This run uses the ASAP7 PDK with modified .lib files. The gates' delay, capacitance and power values were changed, so the results differ from those of the original ASAP7. The other PDK files (.lef, .gds, wire RC) are unchanged.

## src/rtl/conv_transposed_1d_zero_insert_feeder.sv

```systemverilog
// ============================================================================
// conv_transposed_1d_zero_insert_feeder
//   Stride-expands and edge-pads an input frame so a transposed 1D conv can run
//   as a direct dilated convolution. Revision: 1.0
// ============================================================================
`default_nettype none

module conv_transposed_1d_zero_insert_feeder #(
  parameter int DATA_W      = 32,
  parameter int KERNEL_SIZE = 3,
  parameter int STRIDE      = 2,
  parameter int PADDING     = 1,
  parameter int DILATION    = 2
) (
  input  logic              clk,
  input  logic              rst_n,
  input  logic              in_valid,
  output logic              in_ready,
  input  logic [DATA_W-1:0] in_data,
  input  logic              in_last,
  output logic              out_valid,
  input  logic              out_ready,
  output logic [DATA_W-1:0] out_data,
  output logic              out_last,
  output logic              busy
);

  localparam int EDGE      = DILATION * (KERNEL_SIZE - 1) - PADDING;
  localparam int C_CNT_MAX = (EDGE > STRIDE) ? EDGE : STRIDE;
  localparam int CNT_W     = (C_CNT_MAX > 1) ? $clog2(C_CNT_MAX) : 1;

  localparam logic [CNT_W-1:0] C_EDGE_LAST = CNT_W'((EDGE > 0) ? EDGE - 1 : 0);
  localparam logic [CNT_W-1:0] C_GAP_LAST  = CNT_W'((STRIDE > 1) ? STRIDE - 2 : 0);
  localparam logic [CNT_W-1:0] C_ONE       = CNT_W'(1);

  if (PADDING < 0 || PADDING > DILATION * (KERNEL_SIZE - 1)) begin : g_bad_padding
    $error("PADDING must lie in [0, DILATION*(KERNEL_SIZE-1)]");
  end
  if (STRIDE < 1 || DILATION < 1 || KERNEL_SIZE < 1) begin : g_bad_geometry
    $error("STRIDE, DILATION and KERNEL_SIZE must all be >= 1");
  end

  typedef enum logic [2:0] {
    S_IDLE  = 3'd0,
    S_LEAD  = 3'd1,
    S_DATA  = 3'd2,
    S_GAP   = 3'd3,
    S_TRAIL = 3'd4
  } state_t;

  state_t            state_q;
  logic [CNT_W-1:0]  cnt_q;
  logic              out_valid_q;
  logic [DATA_W-1:0] out_data_q;
  logic              out_last_q;
  logic              busy_q;
  logic              w_adv;

  // The output register may take a new beat when it is empty or being drained.
  assign w_adv     = !out_valid_q || out_ready;
  assign in_ready  = (state_q == S_DATA) && w_adv;
  assign out_valid = out_valid_q;
  assign out_data  = out_data_q;
  assign out_last  = out_last_q;
  assign busy      = busy_q;

  always_ff @(posedge clk or negedge rst_n) begin
    if (!rst_n) begin
      state_q     <= S_IDLE;
      cnt_q       <= '0;
      out_valid_q <= 1'b0;
      out_data_q  <= '0;
      out_last_q  <= 1'b0;
      busy_q      <= 1'b0;
    end else begin
      if (out_valid_q && out_ready && out_last_q) begin
        busy_q <= 1'b0;
      end
      if (w_adv) begin
        out_valid_q <= 1'b0;
        out_last_q  <= 1'b0;
        case (state_q)
          S_IDLE: begin
            // A pending sample only opens the frame; it is consumed in DATA.
            if (in_valid) begin
              busy_q  <= 1'b1;
              cnt_q   <= '0;
              state_q <= (EDGE > 0) ? S_LEAD : S_DATA;
            end
          end
          S_LEAD: begin
            out_valid_q <= 1'b1;
            out_data_q  <= '0;
            if (cnt_q == C_EDGE_LAST) begin
              cnt_q   <= '0;
              state_q <= S_DATA;
            end else begin
              cnt_q <= cnt_q + C_ONE;
            end
          end
          S_DATA: begin
            if (in_valid) begin
              out_valid_q <= 1'b1;
              out_data_q  <= in_data;
              cnt_q       <= '0;
              if (in_last) begin
                if (EDGE > 0) begin
                  state_q <= S_TRAIL;
                end else begin
                  out_last_q <= 1'b1;
                  state_q    <= S_IDLE;
                end
              end else if (STRIDE > 1) begin
                state_q <= S_GAP;
              end
            end
          end
          S_GAP: begin
            out_valid_q <= 1'b1;
            out_data_q  <= '0;
            if (cnt_q == C_GAP_LAST) begin
              cnt_q   <= '0;
              state_q <= S_DATA;
            end else begin
              cnt_q <= cnt_q + C_ONE;
            end
          end
          S_TRAIL: begin
            out_valid_q <= 1'b1;
            out_data_q  <= '0;
            if (cnt_q == C_EDGE_LAST) begin
              out_last_q <= 1'b1;
              cnt_q      <= '0;
              state_q    <= S_IDLE;
            end else begin
              cnt_q <= cnt_q + C_ONE;
            end
          end
          default: begin
            cnt_q   <= '0;
            state_q <= S_IDLE;
          end
        endcase
      end
    end
  end

endmodule

`default_nettype wire
```

## config.mk

```make
export PLATFORM = asap7
export DESIGN_NAME = conv_transposed_1d_zero_insert_feeder
export DESIGN_NICKNAME = d
export VERILOG_FILES = /design/src/rtl/conv_transposed_1d_zero_insert_feeder.sv
export SDC_FILE = /design/constraint.sdc
export NUM_CORES = 1
export LEC_CHECK = 0
export BC_NLDM_LIB_FILES = /design/modified/asap7sc7p5t_AO_RVT_FF_nldm_211120.lib /design/modified/asap7sc7p5t_INVBUF_RVT_FF_nldm_220122.lib /design/modified/asap7sc7p5t_OA_RVT_FF_nldm_211120.lib /design/modified/asap7sc7p5t_SIMPLE_RVT_FF_nldm_211120.lib /design/modified/asap7sc7p5t_SEQ_RVT_FF_nldm_220123.lib
export BUFFER_PORTS_ARGS = -buffer_cell BUFx2_ASAP7_75t_R
export CAP_MARGIN = 20
export CORE_UTILIZATION = 48
export CORNER = BC
export CTS_BUF_LIST = BUFx8_ASAP7_75t_R BUFx16f_ASAP7_75t_R
export DETAILED_ROUTE_END_ITERATION = 8
export PLACE_DENSITY = 0.77
export REMOVE_ABC_BUFFERS = 1
export SETUP_SLACK_MARGIN = 10.0
export SLEW_MARGIN = 20
export SYNTH_ARGS = -nofsm -noshare
export SYNTH_HDL_FRONTEND = slang
export SYNTH_SLANG_ARGS = --single-unit
```

## constraint.sdc

```tcl
# times in ps, capacitances in fF
create_clock -name clk -period 820 [get_ports clk]
set_clock_uncertainty 20 [all_clocks]
set_input_delay 82 -clock clk [delete_from_list [all_inputs] [get_ports clk]]
set_output_delay 82 -clock clk [all_outputs]
set_load 0.5 [all_outputs]
```

## asap7_excerpts/config.mk

```make
# From asap7/config.mk (excerpt)
# The design's config.mk overrides what is set with ?=.
export DONT_USE_CELLS          = *x1p*_ASAP7* *xp*_ASAP7*
export DONT_USE_CELLS          += SDF* ICG*
export IO_PLACER_H             ?= M4
export IO_PLACER_V             ?= M5
export PLACE_DENSITY ?= 0.60
export MIN_ROUTING_LAYER       ?= M2
export MIN_CLK_ROUTING_LAYER   ?= M4
export MAX_ROUTING_LAYER       ?= M7
```

## asap7_excerpts/tech.lef

```lef
# From asap7/lef/asap7_tech_1x_201209.lef (excerpt)
LAYER M1
  TYPE ROUTING ;
  DIRECTION VERTICAL ;
  PITCH 0.036 ;
  WIDTH 0.018 ;
END M1
LAYER M2
  TYPE ROUTING ;
  DIRECTION HORIZONTAL ;
  WIDTH 0.018 ;
  PITCH 0.045 0.036 ;
END M2
LAYER M3
  TYPE ROUTING ;
  DIRECTION VERTICAL ;
  PITCH 0.036 ;
  WIDTH 0.018 ;
END M3
LAYER M4
  TYPE ROUTING ;
  DIRECTION HORIZONTAL ;
  PITCH 0.048 ;
  WIDTH 0.024 ;
END M4
LAYER M5
  TYPE ROUTING ;
  DIRECTION VERTICAL ;
  PITCH 0.048 ;
  WIDTH 0.024 ;
END M5
LAYER M6
  TYPE ROUTING ;
  DIRECTION HORIZONTAL ;
  PITCH 0.064 ;
  WIDTH 0.032 ;
END M6
LAYER M7
  TYPE ROUTING ;
  DIRECTION VERTICAL ;
  PITCH 0.064 ;
  WIDTH 0.032 ;
  TYPE ROUTING ;
  DIRECTION VERTICAL ;
END M7
# From asap7/lef/asap7sc7p5t_28_R_1x_220121a.lef (excerpt)
SITE asap7sc7p5t
  CLASS CORE ;
  SIZE 0.054 BY 0.270 ;
END asap7sc7p5t
```

## asap7_excerpts/setRC.tcl

```tcl
# From asap7/setRC.tcl (excerpt)
# kohm/um and fF/um, for estimates until the routed wires are extracted.
set_layer_rc -layer M2 -resistance 4.62311E-02 -capacitance 1.84542E-01
set_layer_rc -layer M3 -resistance 3.63251E-02 -capacitance 1.53955E-01
set_layer_rc -layer M4 -resistance 2.03083E-02 -capacitance 1.89434E-01
set_layer_rc -layer M5 -resistance 1.93005E-02 -capacitance 1.71593E-01
set_layer_rc -layer M6 -resistance 1.18619E-02 -capacitance 1.76146E-01
set_layer_rc -layer M7 -resistance 1.25311E-02 -capacitance 1.47030E-01
set_wire_rc -signal -resistance 3.23151E-02 -capacitance 1.73323E-01
set_wire_rc -clock -resistance 5.13971E-02 -capacitance 1.44549E-01
```

## asap7_excerpts/modified/cells.lib

```liberty
/* modified .lib: these are not the original PDK's values */
/* An excerpt, not the whole library; the values are the modified ones that the flow read. It holds,
   for a selection of cell families, the type with the most instances after synthesis of run 1. Some
   cells of the worst setup path after synthesis of run 1 are included. Some of that path's arcs
   have their delay table, with only the index points near the path's slews and loads. The other
   tables are samples, cut to their first index points. All files have the units and conditions of
   the first. Everything else is left out. */
/* /design/modified/asap7sc7p5t_AO_RVT_FF_nldm_211120.lib (modified) */
library (asap7sc7p5t_AO_RVT_FF_nldm_211120) {
  delay_model : table_lookup;
  capacitive_load_unit (1,ff);
  leakage_power_unit : "1pW";
  time_unit : "1ps";
  voltage_unit : "1V";
  nom_voltage : 0.77;
  lu_table_template (delay_template_7x7_x1) {
    variable_1 : input_net_transition;
    variable_2 : total_output_net_capacitance;
  }
  power_lut_template (power_template_7x7_x1) {
    variable_1 : input_transition_time;
    variable_2 : total_output_net_capacitance;
  }
  cell (AO32x1_ASAP7_75t_R) {
    area : 0.11664;
    leakage_power () {
      value : 123.195;
    }
    pin (Y) {
      direction : output;
      function : "(A1 * A2 * A3) + (B1 * B2)";
      timing () {
        related_pin : "A1";
        timing_sense : positive_unate;
        timing_type : combinational;
        cell_rise (delay_template_7x7_x1) {
          index_1 ("5, 10, 20");
          index_2 ("0.72, 1.44, 2.88");
          values ( \
            "28.4697, 33.0132, 40.7529", \
            "30.7686, 35.302, 43.0552", \
            "35.3903, 39.9159, 47.6812" \
          );
        }
      }
      internal_power () {
        related_pin : "B2";
        when : "(!A1 * !A2 * !A3 * B1)";
        rise_power (power_template_7x7_x1) {
          index_1 ("5, 10");
          index_2 ("0.72, 1.44");
          values ( \
            "0.150947, 0.156439", \
            "0.146652, 0.151759" \
          );
        }
      }
    }
    pin (A1) {
      direction : input;
      capacitance : 0.550374;
    }
    pin (A2) {
      direction : input;
      capacitance : 0.46504;
    }
    pin (A3) {
      direction : input;
      capacitance : 0.512274;
    }
    pin (B1) {
      direction : input;
      capacitance : 0.48105;
    }
    pin (B2) {
      direction : input;
      capacitance : 0.438658;
    }
  }
}
/* /design/modified/asap7sc7p5t_INVBUF_RVT_FF_nldm_220122.lib (modified) */
library (asap7sc7p5t_INVBUF_RVT_FF_nldm_211120) {
  lu_table_template (delay_template_7x7_x1) {
    variable_1 : input_net_transition;
    variable_2 : total_output_net_capacitance;
  }
  power_lut_template (power_template_7x7_x1) {
    variable_1 : input_transition_time;
    variable_2 : total_output_net_capacitance;
  }
  cell (BUFx2_ASAP7_75t_R) {
    area : 0.0729;
    leakage_power () {
      value : 121.77;
    }
    pin (Y) {
      direction : output;
      function : "A";
    }
    pin (A) {
      direction : input;
      capacitance : 0.600124;
    }
  }
  cell (BUFx3_ASAP7_75t_R) {
    area : 0.08748;
    pin (Y) {
      direction : output;
      function : "A";
      timing () {
        related_pin : "A";
        timing_sense : positive_unate;
        timing_type : combinational;
        cell_rise (delay_template_7x7_x1) {
          index_1 ("20, 40, 80");
          index_2 ("1.44, 2.88, 5.76");
          values ( \
            "31.018, 34.2902, 39.973", \
            "38.0181, 41.4119, 47.1586", \
            "47.0596, 50.6815, 56.583" \
          );
        }
      }
    }
    pin (A) {
      direction : input;
      capacitance : 0.721254;
    }
  }
  cell (BUFx6f_ASAP7_75t_R) {
    area : 0.1458;
    pin (Y) {
      direction : output;
      function : "A";
      timing () {
        related_pin : "A";
        timing_sense : positive_unate;
        timing_type : combinational;
        cell_rise (delay_template_7x7_x1) {
          index_1 ("10, 20, 40, 80");
          index_2 ("5.76, 11.52");
          values ( \
            "28.3128, 34.0203", \
            "33.3202, 39.0524", \
            "40.2216, 46.0974", \
            "49.2544, 55.3265" \
          );
        }
      }
    }
    pin (A) {
      direction : input;
      capacitance : 1.38649;
    }
  }
  cell (INVx1_ASAP7_75t_R) {
    area : 0.04374;
    leakage_power () {
      value : 55.4475;
    }
    pin (Y) {
      direction : output;
      function : "!A";
      timing () {
        related_pin : "A";
        timing_sense : negative_unate;
        timing_type : combinational;
        cell_rise (delay_template_7x7_x1) {
          index_1 ("5, 10, 20");
          index_2 ("0.72, 1.44, 2.88");
          values ( \
            "6.58952, 9.09509, 14.0014", \
            "8.46473, 11.2287, 16.1129", \
            "11.1185, 14.7899, 20.5751" \
          );
        }
      }
      internal_power () {
        related_pin : "A";
        rise_power (power_template_7x7_x1) {
          index_1 ("5, 10");
          index_2 ("0.72, 1.44");
          values ( \
            "0.168603, 0.173646", \
            "0.162336, 0.165371" \
          );
        }
      }
    }
    pin (A) {
      direction : input;
      capacitance : 0.50595;
    }
  }
}
/* /design/modified/asap7sc7p5t_OA_RVT_FF_nldm_211120.lib (modified) */
library (asap7sc7p5t_OA_RVT_FF_nldm_211120) {
  lu_table_template (delay_template_7x7_x1) {
    variable_1 : input_net_transition;
    variable_2 : total_output_net_capacitance;
  }
  cell (OA21x2_ASAP7_75t_R) {
    area : 0.10206;
    leakage_power () {
      value : 181.141;
    }
    pin (Y) {
      direction : output;
      function : "(A1 * B) + (A2 * B)";
      timing () {
        related_pin : "A1";
        timing_sense : positive_unate;
        timing_type : combinational;
        cell_rise (delay_template_7x7_x1) {
          index_1 ("5, 10");
          index_2 ("1.44, 2.88, 5.76");
          values ( \
            "16.4113, 19.0666, 23.615", \
            "17.9448, 20.6007, 25.1455" \
          );
        }
      }
    }
    pin (A1) {
      direction : input;
      capacitance : 0.488502;
    }
    pin (A2) {
      direction : input;
      capacitance : 0.512307;
    }
    pin (B) {
      direction : input;
      capacitance : 0.502694;
    }
  }
}
/* /design/modified/asap7sc7p5t_SIMPLE_RVT_FF_nldm_211120.lib (modified) */
library (asap7sc7p5t_SIMPLE_RVT_FF_nldm_250407) {
  lu_table_template (delay_template_7x7) {
    variable_1 : input_net_transition;
    variable_2 : total_output_net_capacitance;
  }
  cell (AND2x2_ASAP7_75t_R) {
    area : 0.08748;
    pin (Y) {
      direction : output;
      function : "(A * B)";
      timing () {
        related_pin : "B";
        timing_sense : positive_unate;
        timing_type : combinational;
        cell_rise (delay_template_7x7) {
          index_1 ("20, 40");
          index_2 ("1.44, 2.88");
          values ( \
            "32.6795, 37.0531", \
            "38.85, 43.312" \
          );
        }
      }
    }
    pin (A) {
      direction : input;
      capacitance : 0.469387;
    }
    pin (B) {
      direction : input;
      capacitance : 0.478919;
    }
  }
  cell (AND3x1_ASAP7_75t_R) {
    area : 0.08748;
    cell_leakage_power : 78.6684;
    leakage_power () {
      value : 78.6684;
    }
    pin (Y) {
      direction : output;
      function : "(A * B * C)";
      timing () {
        related_pin : "C";
        timing_sense : positive_unate;
        timing_type : combinational;
        cell_rise (delay_template_7x7) {
          index_1 ("10, 20");
          index_2 ("1.44, 2.88, 5.76");
          values ( \
            "35.7075, 43.5031, 57.4884", \
            "37.8203, 45.6368, 59.6481" \
          );
        }
      }
    }
    pin (A) {
      direction : input;
      capacitance : 0.542257;
    }
    pin (B) {
      direction : input;
      capacitance : 0.508331;
    }
    pin (C) {
      direction : input;
      capacitance : 0.535696;
    }
  }
  cell (NAND2x1_ASAP7_75t_R) {
    area : 0.08748;
    cell_leakage_power : 89.818;
    leakage_power () {
      value : 89.818;
    }
    pin (Y) {
      direction : output;
      function : "(!A) + (!B)";
      timing () {
        related_pin : "A";
        timing_sense : negative_unate;
        timing_type : combinational;
        cell_rise (delay_template_7x7) {
          index_1 ("5, 10");
          index_2 ("0.72, 1.44, 2.88");
          values ( \
            "10.2365, 12.8795, 18.0171", \
            "12.4001, 15.0588, 20.2314" \
          );
        }
      }
    }
    pin (A) {
      direction : input;
      capacitance : 1.10056;
    }
    pin (B) {
      direction : input;
      capacitance : 1.10216;
    }
  }
  cell (NOR2x1_ASAP7_75t_R) {
    area : 0.08748;
    cell_leakage_power : 51.8364;
    leakage_power () {
      value : 51.8364;
    }
    pin (Y) {
      direction : output;
      function : "(!A * !B)";
      timing () {
        related_pin : "A";
        timing_sense : negative_unate;
        timing_type : combinational;
        cell_rise (delay_template_7x7) {
          index_1 ("5, 10, 20");
          index_2 ("0.72, 1.44");
          values ( \
            "12.5619, 16.0593", \
            "14.8183, 18.4274", \
            "17.7253, 22.0283" \
          );
        }
      }
    }
    pin (A) {
      direction : input;
      capacitance : 1.08944;
    }
    pin (B) {
      direction : input;
      capacitance : 1.10419;
    }
  }
  cell (OR2x2_ASAP7_75t_R) {
    area : 0.08748;
    cell_leakage_power : 111.071;
    leakage_power () {
      value : 111.071;
    }
    pin (Y) {
      direction : output;
      function : "(A) + (B)";
      timing () {
        related_pin : "A";
        timing_sense : positive_unate;
        timing_type : combinational;
        cell_rise (delay_template_7x7) {
          index_1 ("5, 10, 20");
          index_2 ("1.44, 2.88, 5.76");
          values ( \
            "26.282, 30.6158, 38.2556", \
            "29.1537, 33.4762, 41.1303", \
            "34.5661, 38.8884, 46.5222" \
          );
        }
      }
    }
    pin (A) {
      direction : input;
      capacitance : 0.574119;
    }
    pin (B) {
      direction : input;
      capacitance : 0.572042;
    }
  }
  cell (TIEHIx1_ASAP7_75t_R) {
    area : 0.04374;
    cell_leakage_power : 0.778361;
    leakage_power () {
      value : 0.778361;
    }
    pin (H) {
      direction : output;
      function : "1";
    }
  }
  cell (XOR2x2_ASAP7_75t_R) {
    area : 0.16038;
    cell_leakage_power : 261.815;
    leakage_power () {
      value : 261.815;
    }
    pin (Y) {
      direction : output;
      function : "(A * !B) + (!A * B)";
      timing () {
        related_pin : "A";
        timing_sense : non_unate;
        timing_type : combinational;
        cell_rise (delay_template_7x7) {
          index_1 ("5, 10");
          index_2 ("1.44, 2.88");
          values ( \
            "32.6246, 36.2758", \
            "34.6969, 38.354" \
          );
        }
      }
    }
    pin (A) {
      direction : input;
      capacitance : 0.866369;
    }
    pin (B) {
      direction : input;
      capacitance : 0.941114;
    }
  }
}
/* /design/modified/asap7sc7p5t_SEQ_RVT_FF_nldm_220123.lib (modified) */
library (asap7sc7p5t_SEQ_RVT_FF_nldm_220123) {
  lu_table_template (delay_template_7x7) {
    variable_1 : input_net_transition;
    variable_2 : total_output_net_capacitance;
  }
  power_lut_template (passive_power_template_7x1) {
    variable_1 : input_transition_time;
  }
  cell (DFFASRHQNx1_ASAP7_75t_R) {
    area : 0.37908;
    leakage_power () {
      value : 209.738;
    }
    pin (QN) {
      direction : output;
      function : "IQN";
      timing () {
        related_pin : "CLK";
        timing_sense : non_unate;
        timing_type : rising_edge;
        cell_rise (delay_template_7x7) {
          index_1 ("5, 10, 20");
          index_2 ("0.72, 1.44, 2.88");
          values ( \
            "61.6963, 67.5946, 77.33", \
            "64.2265, 70.1417, 79.8818", \
            "68.7486, 74.6644, 84.4036" \
          );
        }
      }
    }
    pin (CLK) {
      direction : input;
      capacitance : 0.412585;
      internal_power () {
        when : "(!D * !RESETN * !SETN * !QN)";
        rise_power (passive_power_template_7x1) {
          index_1 ("5, 10");
          values ( \
            "0.6021, 0.593388" \
          );
        }
      }
    }
    pin (D) {
      direction : input;
      capacitance : 0.511212;
    }
    pin (RESETN) {
      direction : input;
      capacitance : 0.658385;
    }
    pin (SETN) {
      direction : input;
      capacitance : 0.954857;
    }
    ff (IQN,IQNN) {
      clear : "!SETN";
      clocked_on : "CLK";
      next_state : "!D";
      preset : "!RESETN";
    }
  }
}
```

Results with the modified .lib:
* After elaboration in Yosys (flattened, before gate mapping)
Index checks and enable logic that the tools add are counted.
Cells by class: add/sub/neg operators 1, eq/ne operators 11, mux-type cells 21, reduce and logical (&&, ||, !) cells 14
Operator list (count):
- $pmux 32 s2 | 1
- $mux 32 | 1
- $mux 3 | 6
- $pmux 3 s5 | 1
- $ne 2x2->1 const B | 5
- $mux 1 | 7
- $eq 3x2->1 const B | 2
- $mux 2 | 3
- $pmux 2 s3 | 1
- $reduce_and 6->1 | 1
- $reduce_or 2->1 | 2
- $eq 3x1->1 const B | 1
- $eq 3x3->1 const B | 1
- $logic_and 1x1->1 | 3
- $logic_not 3->1 | 1
- $reduce_and 3->1 | 1
- $reduce_or 3->1 | 1
- $add 2x1->2 const B | 1
- $eq 2x2->1 const B | 1
- $logic_not 2->1 | 1
- $ne 2x1->1 const B | 1
- $pmux 1 s2 | 1
- $reduce_and 2->1 | 1
- $reduce_bool 2->1 | 1
- 2 further kinds | 2
Storage, ports and cells: register bits 40, input port bits 37, output and inout port bits 36, word-level logic and storage cells 53

* Longest topological paths before layout
Gate-level depths: netlist of run 1.
depth after elaboration 6, gate-level depth with buffers 7, depth with buffers taken out 5

* Worst setup path after synthesis of run 1
No wires, ideal clock.
path kind reg2out, from register state_q[2], to output in_ready, arrival 229.0 ps, data required time 718.0 ps, slack 489.0 ps, stages on the path, launching flop included 5, buffers on the path 2, cell sequence DFFASRHQNx1 > BUFx6f > AND2x2 > AND3x1 > BUFx3
Between the ends: word-level cells in the longest chain between the ends 2
RTL lines:
- from (decl) | line 51 | state_t state_q;
- from (signal assigned) | line 88 | state_q <= (EDGE > 0) ? S_LEAD : S_DATA;
- $eq 3x2->1 | line 61 | assign in_ready = (state_q == S_DATA) && w_adv;
- $logic_and 1x1->1 | line 61
- to (decl) | line 18 | output logic in_ready,
No other way between the ends.

* Worst setup path after layout of run 1
Ends and elaborated chain as after synthesis.

* Use of the excerpt's cells after synthesis of run 1
Cells by type:
- INVx1 | count 41, total area 1.793 um^2
- DFFASRHQNx1 | count 40, total area 15.163 um^2
- AO32x1 | count 33, total area 3.849 um^2
- AND3x1 | count 8, total area 0.700 um^2
- BUFx2 | count 5, total area 0.364 um^2
- BUFx6f | count 4, total area 0.583 um^2
- OA21x2 | count 4, total area 0.408 um^2
- NAND2x1 | count 3, total area 0.262 um^2
- AND2x2 | count 2, total area 0.175 um^2
- XOR2x2 | count 1, total area 0.160 um^2
- BUFx3 | count 1, total area 0.087 um^2
- NOR2x1 | count 1, total area 0.087 um^2
- OR2x2 | count 1, total area 0.087 um^2
- TIEHIx1 | count 1, total area 0.044 um^2
- types not in the excerpt (9) | count 18, total area 1.837 um^2
- total | count 163, total area 25.602 um^2

* Slew, load and delay along the worst setup path after synthesis of run 1
No wires, ideal clock.
Start of the path: path kind reg2out, clock arrival at the launching flip-flop 0.0 ps
Arcs:
- DFFASRHQNx1 | timing arc CLK->QN, transitions rise->rise, slew at the input 0.0 ps, load capacitance 1.39 fF, cell delay 64.6 ps
- BUFx6f | timing arc A->Y, transitions rise->rise, slew at the input 30.2 ps, load capacitance 7.08 fF, cell delay 38.2 ps
- AND2x2 | timing arc B->Y, transitions rise->rise, slew at the input 21.8 ps, load capacitance 1.07 fF, cell delay 32.1 ps
- AND3x1 | timing arc C->Y, transitions rise->rise, slew at the input 13.8 ps, load capacitance 3.46 fF, cell delay 47.1 ps
- BUFx3 | timing arc A->Y, transitions rise->rise, slew at the input 44.9 ps, load capacitance 5.11 fF, cell delay 47.0 ps
At the end point: arrival 229.0 ps, data required time 718.0 ps, slack 489.0 ps

Results with the modified .lib:
==> summary.txt, run 1 <==
Critical path
  – CP endpoint kind: output pin
  – Worst EP arrival: around 420 ps
  – Slowest stage delay, CP: roughly 110 ps
  – Crit path cell chain: AND2x2, AND3x1, BUFx6f, BUFx4f, BUFx2
  – Crit path max fanout: 15
  – Endpoint required time on the critical path: ~700 ps
  – Buffering stage count on the worst path with inverters included: 3
  – Crit path launch type: register
  – Kind of critical path: reg -> out
  – Reg2Reg Setup Slack: ~430 ps
  – Kind of cell adding the most delay to the critical path: buffers and inverters
  – CP max stage cell: DFFASRHQNx1_ASAP7_75t_R

Final layout
  – Commonest cells after routing, fill and taps aside: 72 x BUFx2_ASAP7_75t_R, 41 x INVx1_ASAP7_75t_R, 40 x DFFASRHQNx1_ASAP7_75t_R, 40 x TIEHIx1_ASAP7_75t_R, 33 x AO32x1_ASAP7_75t_R
  – Final std cell area, no fill: 34.6 µm²
  – Proportion of layout cells with a drive suffix above 1: 34.3%
  – Final net count: just over 300
  – Ant diodes: 0
  – Most common cell after layout, fill and taps aside: BUFx2_ASAP7_75t_R
  – Layout Area Growth over Synthesis: 35.1%
  – Final Core Density: around two thirds
  – Finished Layout Cells: 326

STA
  – Final period demand of the worst path: about 530 ps
  – Fin crit share: between 60 and 70%
  – Hold slack: 13.3 ps
  – Max_slew headroom: roughly a third
  – Transition time at the pin with the least slew margin: between 200 and 250 ps
  – Final Slew Violations: 0
  – Setup total negative slack: 0 ps
  – Unrepaired setup endpoints after global routing: false
  – Number of hold violations in the final report: 0
  – FMAX: 1.90 GHz
  – Count of final setup violators: 0

Floorplan
  – Effective utilization at floorplan: 50.4%
  – Boundary pin count: between 70 and 80
  – Cell row count: 26
  – Area of the core region: 50.8 µm²
  – Die Footprint: 86.5 µm²
  – Die Y-Extent: a little over 9 µm
  – Horizontal die dimension: 9.30 µm

Clock network
  – Clock tree sinks: 40
  – Clock Pin Slew Worst Setup and Hold Paths: approximately 21 ps
  – Resize count post-CTS: 0
  – Num CTS Buffers: 5
  – Cts hold-fix bufs: 0
  – TritonCTS clock tree: built
  – Longest Clk Path Bufs: 2
  – Post-CTS Setup Bufs: 0
  – H-tree Lvls: 2
  – Later-pin clock latency in the skew report: ~73 ps
  – Clock Root Buffer: BUFx8_ASAP7_75t_R

Logic synthesis
  – Fraction of synthesized cell area in xor and xnor cells: 0.626%
  – Register bit total from synthesis: 40
  – Dominant combinational cell family by area after synthesis: compound AO/OA/AOI/OAI gates
  – Synthesized-area fraction occupied by and/or/nand/nor cells: approximately 6.5%
  – Complex-gate fraction of the synthesized area: between 20% and 30%
  – Post-Synthesis Cell Area: between 20 and 30 µm²
  – Synthesized instance count: between 150 and 200
  – Area share of the largest cell type after synthesis: ~60%
  – Yosys warning total: 1
  – Number of distinct library cell variants in the gate-level netlist after synthesis: 23
  – Adder-cell share of the synthesized area: 0%
  – Cell types occupying the most area after synthesis: DFFASRHQNx1_ASAP7_75t_R 59%, AO32x1_ASAP7_75t_R 15%, INVx1_ASAP7_75t_R 7.0%, AO21x1_ASAP7_75t_R 3.1%, AND3x1_ASAP7_75t_R 2.7%
  – Synth area leader: DFFASRHQNx1_ASAP7_75t_R
  – Mean instance size in the synthesized netlist: ~0.16 µm²
  – Proportion of synthesized chip area in sequential cells: 59.2%

Min path
  – Hold/Removal Path Class: in -> reg

Place
  – Area after DPL: between 30 and 40 µm²
  – Final weighted congestion of routability-driven global placement: about 0.53
  – Hpwl dp: a little under 400 µm
  – Number of I/O port buffers: between 70 and 80
  – Number of cells in the design after placement: around 320

Run status
  – Result of the run: complete, no violations

Detailed routing
  – DR vias: 1994
  – Routed wire length: 543 µm
  – Post-route ant nets: 0
  – Violation count after the first detailed-routing iteration: 35
  – Post-detailed-route wirelength per cell: about 1.7 µm
  – Avg Vias per Cell: slightly above 6
  – First-pass DRT Iterations: 3
  – Remaining routing DRC violations: 0

GRT
  – Final global-route overflow total: 0
  – First-pass GRT wire length: 861 µm
  – Pin count of the biggest net entering global routing: slightly above 40
  – Via count of the first global-routing pass: between 1500 and 2000
  – All-layer global routing usage: under 10%

Pwr
  – P per Cell Area: ~13000 nW/µm²
  – Worst IR Drop VDD: 2510 µV
  – Static Leak: 19.8 nW

Job
  – Count of max-cap constraint violations: 0
==> sequential cells by signal, indices dropped and copies added (netlist names) <==
register	flops
state_q	3
out_valid	1
busy	1
cnt_q	2
out_last	1
out_data	32
==> kinds of logic (layout without fill, tap and decap cells) <==
kind of cell | count (synthesis) | in the layout
DFF | 40 | 40
xor gates and xnor gates | 1 | 1
and+or+nand+nor | 18 | 18
other | 1 | 40
AOI/OAI and AO/OA | 51 | 51
buffers and inverters | 52 | 124
==> power breakdown <==
part	internal, mW	leakage, nW	switching [mW]	total, mW
registers	0.196	4.67	0.0128	0.209
logic	0.107	13.5	0.0650	0.172
clock network	0.0608	1.57	0.0217	0.0825
total	0.363	19.8	0.0995	0.463
==> per-stage QoR <==
stage          total power, mW  setup slack [ps]
3_3_place_gp             0.379               369
4_1_cts                  0.461               284
2_1_floorplan            0.315               464
3_5_place_dp             0.381               368
5_1_grt                  0.476               283
6_report                 0.463               295
==> cells in the mapped netlist (all sizes together) <==
cell and n:
INV 42, DFFASRHQN 40, AO32 33, AO21 10
BUF 10, AND3 8, NAND2 4, OA21 4
AND2 2, OAI21 2, AND5 1, AOI211 1
NOR2 1, OA211 1, OR2 1, OR3 1
TIEHI 1, XOR2 1
==> layout make-up <==
cell class / instances / area [µm²]
Clock inverter: 1 / 0.0729
Fill cell: 276 / 16.2
Multi-Input combinational cell: 70 / 7.49
Inverter: 42 / 1.87
Tie cell: 40 / 1.75
Sequential cell: 40 / 15.2
Tap cell: 52 / 1.52
Timing Repair Buffer: 74 / 5.51
Clock buffer: 7 / 1.22
==> per-layer routing <==
metal	share of wire (%)	global-route usage, %	wire length (µm)	vias to the layer above
M7	0	0	0	-
M2	36	17.9	196	1053
M5	7.0	4.21	38	0
M4	12	2.86	63	40
M6	0	0	0	0
M1	-	-	-	746
M3	45	13.7	245	155
==> path summary, 6_finish.rpt <==
kind	startpoint	endpoint	cells past startpoint
max	state_q[2]	in_ready	5
min in group asynchronous	rst_n	out_data[21]	1
max reg2reg	state_q[2]	out_data[13]	5
min	in_data[21]	out_data[21]	2
max in group asynchronous	rst_n	out_valid	1
min reg2reg	out_data[26]	out_data[26]	2
==> worst register-to-register path: stages (launching register included) <==
cell	delay, ps
DFFASRHQNx1_ASAP7_75t_R	111
AND2x2_ASAP7_75t_R	49
AND3x1_ASAP7_75t_R	54
BUFx6f_ASAP7_75t_R	48
BUFx4f_ASAP7_75t_R	48
AO32x1_ASAP7_75t_R	38
No activity file was read; power rests on OpenSTA's default activity.
==> run 2: changes to the inputs <==
- clock period: 820 -> 540 ps (I/O delays scaled with it)
Results with the modified .lib:
==> run 2 against run 1 <==
Sequential power grew 52%; worst setup slack lost 200 ps; critical path type unchanged; global-route usage rose by 0.75 points; wire length is 5.5% higher; worst hold slack worse by 1.8 ps; via count increased by 6.4%.
==> summary.txt, run 2 (synthesized netlist as in run 1, its figures left out) <==
Floorplan
  – Die Footprint: 86.5 µm² (unchanged)
  – Horizontal die dimension: 9.30 µm (unchanged)
  – Die Y-Extent: 9.30 µm (unchanged)
  – Effective utilization at floorplan: 50.4% (unchanged)
  – Cell row count: 26 (unchanged)
  – Boundary pin count: 73 (unchanged)
  – Area of the core region: 50.8 µm² (unchanged)

Min path
  – Start point of the worst min-delay path: in_data[24] (was in_data[21])
  – Hold/Removal Path Class: in -> reg (unchanged)
  – Number of cells on the worst hold path: 3 (was 2)
  – Worst min-delay path endpoint: out_data[24] (was out_data[21])

STA
  – Setup total negative slack: 0 ps (unchanged)
  – Number of hold violations in the final report: 0 (unchanged)
  – Transition time at the pin with the least slew margin: 206 ps (was 210 ps)
  – Final period demand of the worst path: ~440 ps
  – Max_slew headroom: 35.7% (was 34.3%)
  – Unrepaired setup endpoints after global routing: false (unchanged)
  – Fin crit share: ~80%
  – Count of final setup violators: 0 (unchanged)
  – FMAX: about 2.3 GHz
  – Final Slew Violations: 0 (unchanged)
  – Final critical-path setup slack: 97.4 ps (was 295 ps)

Detailed routing
  – Post-route ant nets: 0 (unchanged)
  – Remaining routing DRC violations: 0 (unchanged)
  – Routed wire length: 573 µm (was 543 µm)
  – First-pass DRT Iterations: 4 (was 3)
  – Post-detailed-route wirelength per cell: 1.60 µm (was 1.67 µm)
  – Violation count after the first detailed-routing iteration: 32 (was 35)
  – Avg Vias per Cell: 5.91 (was 6.12)
  – DR vias: 2121 (was 1994)

Critical path
  – Crit path launch type: register (unchanged)
  – Reg2Reg Setup Slack: 144 ps (was 432 ps)
  – Worst EP arrival: 369 ps (was 423 ps)
  – Endpoint required time on the critical path: 466 ps (was 718 ps)
  – Capturing point of the worst reg2reg path: out_data[18] (was out_data[13])
  – Kind of critical path: reg -> out (unchanged)
  – Crit path max fanout: 16 (was 15)
  – CP endpoint kind: output pin (unchanged)
  – Worst Reg2Reg Path Length in Cells: 4 (was 5)
  – Worst r2r src: state_q[2] (unchanged)

GRT
  – First-pass GRT wire length: 950 µm (was 861 µm)
  – Final global-route overflow total: 0 (unchanged)
  – All-layer global routing usage: 8.53% (was 7.78%)
  – Pin count of the biggest net entering global routing: 41 (unchanged)
  – Via count of the first global-routing pass: 2041 (was 1821)

Run status
  – Result of the run: complete, no violations (unchanged)

Place
  – Number of cells in the design after placement: 317 (was 316)
  – Final weighted congestion of routability-driven global placement: 0.509 (was 0.528)
  – Hpwl dp: 393 µm (unchanged)
  – Number of I/O port buffers: 72 (unchanged)
  – Area after DPL: 33.1 µm² (was 33.0 µm²)
  – Post-place setup slack: 150 ps (was 368 ps)

Clock network
  – Clock Pin Slew Worst Setup and Hold Paths: 21 ps (about the same)
  – Resize count post-CTS: 0 (unchanged)
  – Clock tree sinks: 40 (unchanged)
  – Post-CTS Setup Bufs: 0 (unchanged)
  – Clock Root Buffer: BUFx8_ASAP7_75t_R (unchanged)
  – Num CTS Buffers: 5 (unchanged)
  – TritonCTS clock tree: built (unchanged)
  – Longest Clk Path Bufs: 2 (unchanged)
  – H-tree Lvls: 2 (unchanged)
  – Later-pin clock latency in the skew report: 74 ps (was 73 ps)

Final layout
  – Ant diodes: 0 (unchanged)
  – Most common cell after layout, fill and taps aside: BUFx2_ASAP7_75t_R (unchanged)
  – Final net count: 344 (was 310)
  – Commonest cells after routing, fill and taps aside: 107 x BUFx2_ASAP7_75t_R, 42 x INVx1_ASAP7_75t_R, 40 x DFFASRHQNx1_ASAP7_75t_R, 40 x TIEHIx1_ASAP7_75t_R, 33 x AO32x1_ASAP7_75t_R (was 72 x BUFx2_ASAP7_75t_R, 41 x INVx1_ASAP7_75t_R, 40 x DFFASRHQNx1_ASAP7_75t_R, 40 x TIEHIx1_ASAP7_75t_R, 33 x AO32x1_ASAP7_75t_R)
  – Final Core Density: 72.2% (was 68.1%)
  – Layout Area Growth over Synthesis: 43.2% (was 35.1%)
  – Number of flip-flops under the largest register name: 32 (unchanged)
  – Proportion of layout cells with a drive suffix above 1: 41.0% (was 34.3%)
  – Finished Layout Cells: 359 (was 326)
  – Final std cell area, no fill: 36.7 µm² (was 34.6 µm²)

Pwr
  – P per Cell Area: 18600 nW/µm² (was 13400 nW/µm²)
  – Static Leak: 21.3 nW (was 19.8 nW)
  – Worst IR Drop VDD: 3340 µV (was 2510 µV)

Job
  – Count of max-cap constraint violations: 0 (unchanged)
==> run 2: final cells by class <==
type / count / area [µm²]
Sequential cell: 40 / 15.2
Tie cell: 40 / 1.75
Tap cell: 52 / 1.52
Timing Repair Buffer: 108 / 7.89
Multi-Input combinational cell: 70 / 7.49
Clock buffer: 5 / 0.875
Fill cell: 273 / 14.1
Inverter: 42 / 1.87
Clock inverter: 2 / 0.117
==> run 2: worst max-delay path by stage <==
stage / start / endpoint / slack [ps] / cells after the start
finish: state_q[2] / in_ready / 97 / 3
global placement: state_q[2] / out_data[23] / 152 / 4
global route: state_q[2] / in_ready / 85 / 3
detailed placement: state_q[2] / out_data[19] / 150 / 4
CTS: state_q[2] / in_ready / 97 / 3
floorplan: state_q[2] / out_data[0] / 191 / 3
==> run 2: layer usage <==
metal | share of wire, % | wire length, µm | up-vias | track usage, %
M7 | 0 | 0 | - | 0
M6 | 0 | 0 | 0 | 0
M5 | 6.1 | 35 | 0 | 4.21
M4 | 12 | 66 | 39 | 2.63
M3 | 48 | 275 | 167 | 16.5
M2 | 34 | 195 | 1102 | 18.6
M1 | - | - | 813 | -
==> run 2: power breakdown <==
group / switching, mW / internal, mW / leakage, nW
Clock: 0.0327 / 0.0669 / 1.18
Combinational: 0.0998 / 0.164 / 15.4
Sequential: 0.0200 / 0.297 / 4.67
==> run 2: timing repair <==
item                                   4_1_cts  5_1_grt
hold buffers                                35        0
setup endpoints to repair                    0        0
endpoints found under the hold margin       74        0
==> run 2: critical path, stage by stage (launching register included) <==
cell	delay, ps
DFFASRHQNx1_ASAP7_75t_R	110
AND2x2_ASAP7_75t_R	48
AND3x1_ASAP7_75t_R	81
BUFx2_ASAP7_75t_R	54
==> run 2: per-stage QoR <==
stage	power, mW	hold slack, ps
2_1_floorplan	0.478	5.77
3_3_place_gp	0.577	57.9
3_5_place_dp	0.580	58.4
4_1_cts	0.682	11.2
5_1_grt	0.700	11.0
6_report	0.681	11.5
==> run 3: changes to the inputs <==
- clock period: 540 -> 450 ps (I/O delays scaled with it)
Results with the modified .lib:
==> run 3 against run 2 <==
Sequential share of layout area down 0.26 points; largest power group unchanged; critical path depth unchanged; sequential power up 20%; critical path type unchanged; count of clock-buffer cells in the layout unchanged; critical endpoint unchanged; worst setup slack worse by 64 ps; die area unchanged; cell count up 0.56%; worst hold slack worse by 9.2 ps; final area up 0.64%; flip-flop and latch count unchanged.
==> summary.txt, run 3 (synthesized netlist as in run 1, its figures left out) <==
Final layout
  – Most common cell after layout, fill and taps aside: BUFx2_ASAP7_75t_R (unchanged)
  – Finished Layout Cells: 361 (was 359)
  – Layout Area Growth over Synthesis: 44.1% (was 43.2%)
  – Proportion of layout cells with a drive suffix above 1: 41.7% (was 41.0%)
  – Final net count: 345 (was 344)
  – Commonest cells after routing, fill and taps aside: 107 x BUFx2_ASAP7_75t_R, 42 x INVx1_ASAP7_75t_R, 40 x DFFASRHQNx1_ASAP7_75t_R, 40 x TIEHIx1_ASAP7_75t_R, 33 x AO32x1_ASAP7_75t_R (unchanged)
  – Ant diodes: 0 (unchanged)
  – Number of flip-flops under the largest register name: 32 (unchanged)

Critical path
  – Crit path launch type: register (unchanged)
  – Worst r2r src: state_q[2] (unchanged)
  – Reg2Reg Setup Slack: 85 ps (was 144 ps)
  – Worst setup path startpoint: state_q[2] (unchanged)
  – Kind of critical path: reg -> out (unchanged)
  – Worst EP arrival: 352 ps (was 369 ps)
  – Endpoint required time on the critical path: 385 ps (was 466 ps)
  – Worst Reg2Reg Path Length in Cells: 4 (unchanged)
  – Crit path max fanout: 17 (was 16)
  – CP endpoint kind: output pin (unchanged)

Pwr
  – Worst IR Drop VDD: 4360 µV (was 3340 µV)
  – Total chip power: 823 µW (was 681 µW)
  – Share of power burned in the clock network: 14.8% (was 14.6%)
  – Sequential group share of total power: 46.3% (was 46.6%)
  – Pint: 639 µW (was 528 µW)
  – Static Leak: 21.6 nW (was 21.3 nW)
  – P per Cell Area: 22300 nW/µm² (was 18600 nW/µm²)
  – Switching power total: 184 µW (was 153 µW)
  – Share of total power consumed by net switching: 22.4% (about the same)
  – Logic gate share of total power: 39.0% (was 38.7%)

Detailed routing
  – Remaining routing DRC violations: 0 (unchanged)
  – First-pass DRT Iterations: 3 (was 4)
  – Avg Vias per Cell: 6.06 (was 5.91)
  – DR vias: 2188 (was 2121)
  – Detailed-routing wirelength on M2: 194 µm (was 195 µm)
  – DR WL M4: 64 µm (was 66 µm)
  – Post-route ant nets: 0 (unchanged)
  – Post-detailed-route wirelength per cell: 1.59 µm (was 1.60 µm)
  – Routed wl M3: 277 µm (was 275 µm)
  – Routed wire length: 575 µm (was 573 µm)
  – Violation count after the first detailed-routing iteration: 52 (was 32)

Floorplan
  – Die Footprint: 86.5 µm² (unchanged)
  – Area of the core region: 50.8 µm² (unchanged)
  – Horizontal die dimension: 9.30 µm (unchanged)
  – Boundary pin count: 73 (unchanged)
  – Effective utilization at floorplan: 50.4% (unchanged)
  – Die Y-Extent: 9.30 µm (unchanged)
  – Cell row count: 26 (unchanged)

STA
  – Final Slew Violations: 0 (unchanged)
  – FMAX: about 2.4 GHz
  – Hold slack: 2.29 ps (was 11.5 ps)
  – Setup total negative slack: 0 ps (unchanged)
  – Unrepaired setup endpoints after global routing: false (unchanged)
  – Count of final setup violators: 0 (unchanged)
  – Final period demand of the worst path: 417 ps
  – Number of hold violations in the final report: 0 (unchanged)
  – Fin crit share: between 90 and 100%
  – Max_slew headroom: 33.1% (was 35.7%)
  – Transition time at the pin with the least slew margin: 214 ps (was 206 ps)

GRT
  – Via count of the first global-routing pass: 2058 (was 2041)
  – Pin count of the biggest net entering global routing: 41 (unchanged)
  – First-pass GRT wire length: 939 µm (was 950 µm)
  – Final global-route overflow total: 0 (unchanged)
  – All-layer global routing usage: 8.38% (was 8.53%)

Clock network
  – Post-CTS Setup Bufs: 0 (unchanged)
  – Clock Root Buffer: BUFx8_ASAP7_75t_R (unchanged)
  – Num CTS Buffers: 5 (unchanged)
  – H-tree Lvls: 2 (unchanged)
  – Longest Clk Path Bufs: 2 (unchanged)
  – Clock tree sinks: 40 (unchanged)
  – TritonCTS clock tree: built (unchanged)
  – Clock Pin Slew Worst Setup and Hold Paths: 21 ps (about the same)
  – Later-pin clock latency in the skew report: 74 ps (about the same)

Job
  – Count of max-cap constraint violations: 0 (unchanged)

Run status
  – Result of the run: complete, no violations (unchanged)

Place
  – Number of I/O port buffers: 72 (unchanged)
  – Hpwl dp: 396 µm (was 393 µm)
  – Number of cells in the design after placement: 318 (was 317)
  – Final weighted congestion of routability-driven global placement: 0.532 (was 0.509)

Min path
  – Start point of the worst min-delay path: in_data[2] (was in_data[24])
  – Number of cells on the worst hold path: 3 (unchanged)
  – Hold/Removal Path Class: in -> reg (unchanged)
[run 3: changes by cell type in the layout (fill, tap and decap cells not counted), sizes merged]
| cell | delta |
|---|---|
| BUF | +1 |
| INV | +1 |
[run 3: timing repair]
action	CTS	global route
hold buffers	35	0
resized for setup	1	0
hold endpoints to repair	76	0
endpoints found under the setup margin	1	0
[run 3: worst paths after layout]
path | end
max | in_ready
min | out_data[2]
max reg2reg | out_data[8]
min reg2reg | out_data[19]
max in group asynchronous | out_data[22]
min in group asynchronous | out_data[21]
[run 3: final cells by class]
type                            instances  area, µm²
Inverter                               42       1.87
Clock inverter                          3      0.190
Tap cell                               52       1.52
Clock buffer                            5      0.875
Timing Repair Buffer                  109       8.03
Fill cell                             252       13.9
Tie cell                               40       1.75
Sequential cell                        40       15.2
Multi-Input combinational cell         70       7.51
[run 3: layer usage]
| layer | global-route usage, % | share of wire (%) |
|---|---|---|
| M4 | 2.63 | 11 |
| M2 | 18.7 | 34 |
| M6 | 0 | 0 |
| M5 | 4.01 | 6.6 |
| M7 | 0 | 0 |
| M3 | 16.0 | 48 |
[run 3: critical path, stage by stage, from the launching register on]
cell,delay [ps]
DFFASRHQNx1_ASAP7_75t_R,111
AND2x2_ASAP7_75t_R,48
AND3x2_ASAP7_75t_R,68
BUFx2_ASAP7_75t_R,47
[run 3: per-stage QoR]
step | instance area (µm²) | util [%] | setup WS [ps]
global route | 36.9 | 72.6 | 23.7
finish | 36.9 | 72.6 | 33.4
global placement | 33.3 | 65.5 | 69.1
floorplan | 26.3 | - | 101
detailed placement | 33.3 | 65.5 | 63.2
CTS | 36.9 | 72.6 | 33.6
[run 3: power groups by stage]
stage               Combinational [mW]  Clock [mW]  Sequential, mW
finish                           0.321       0.121           0.381
global route                     0.335       0.126           0.384
CTS                              0.321       0.123           0.381
detailed placement               0.311           0           0.388
global placement                 0.309           0           0.387
floorplan                        0.189           0           0.385
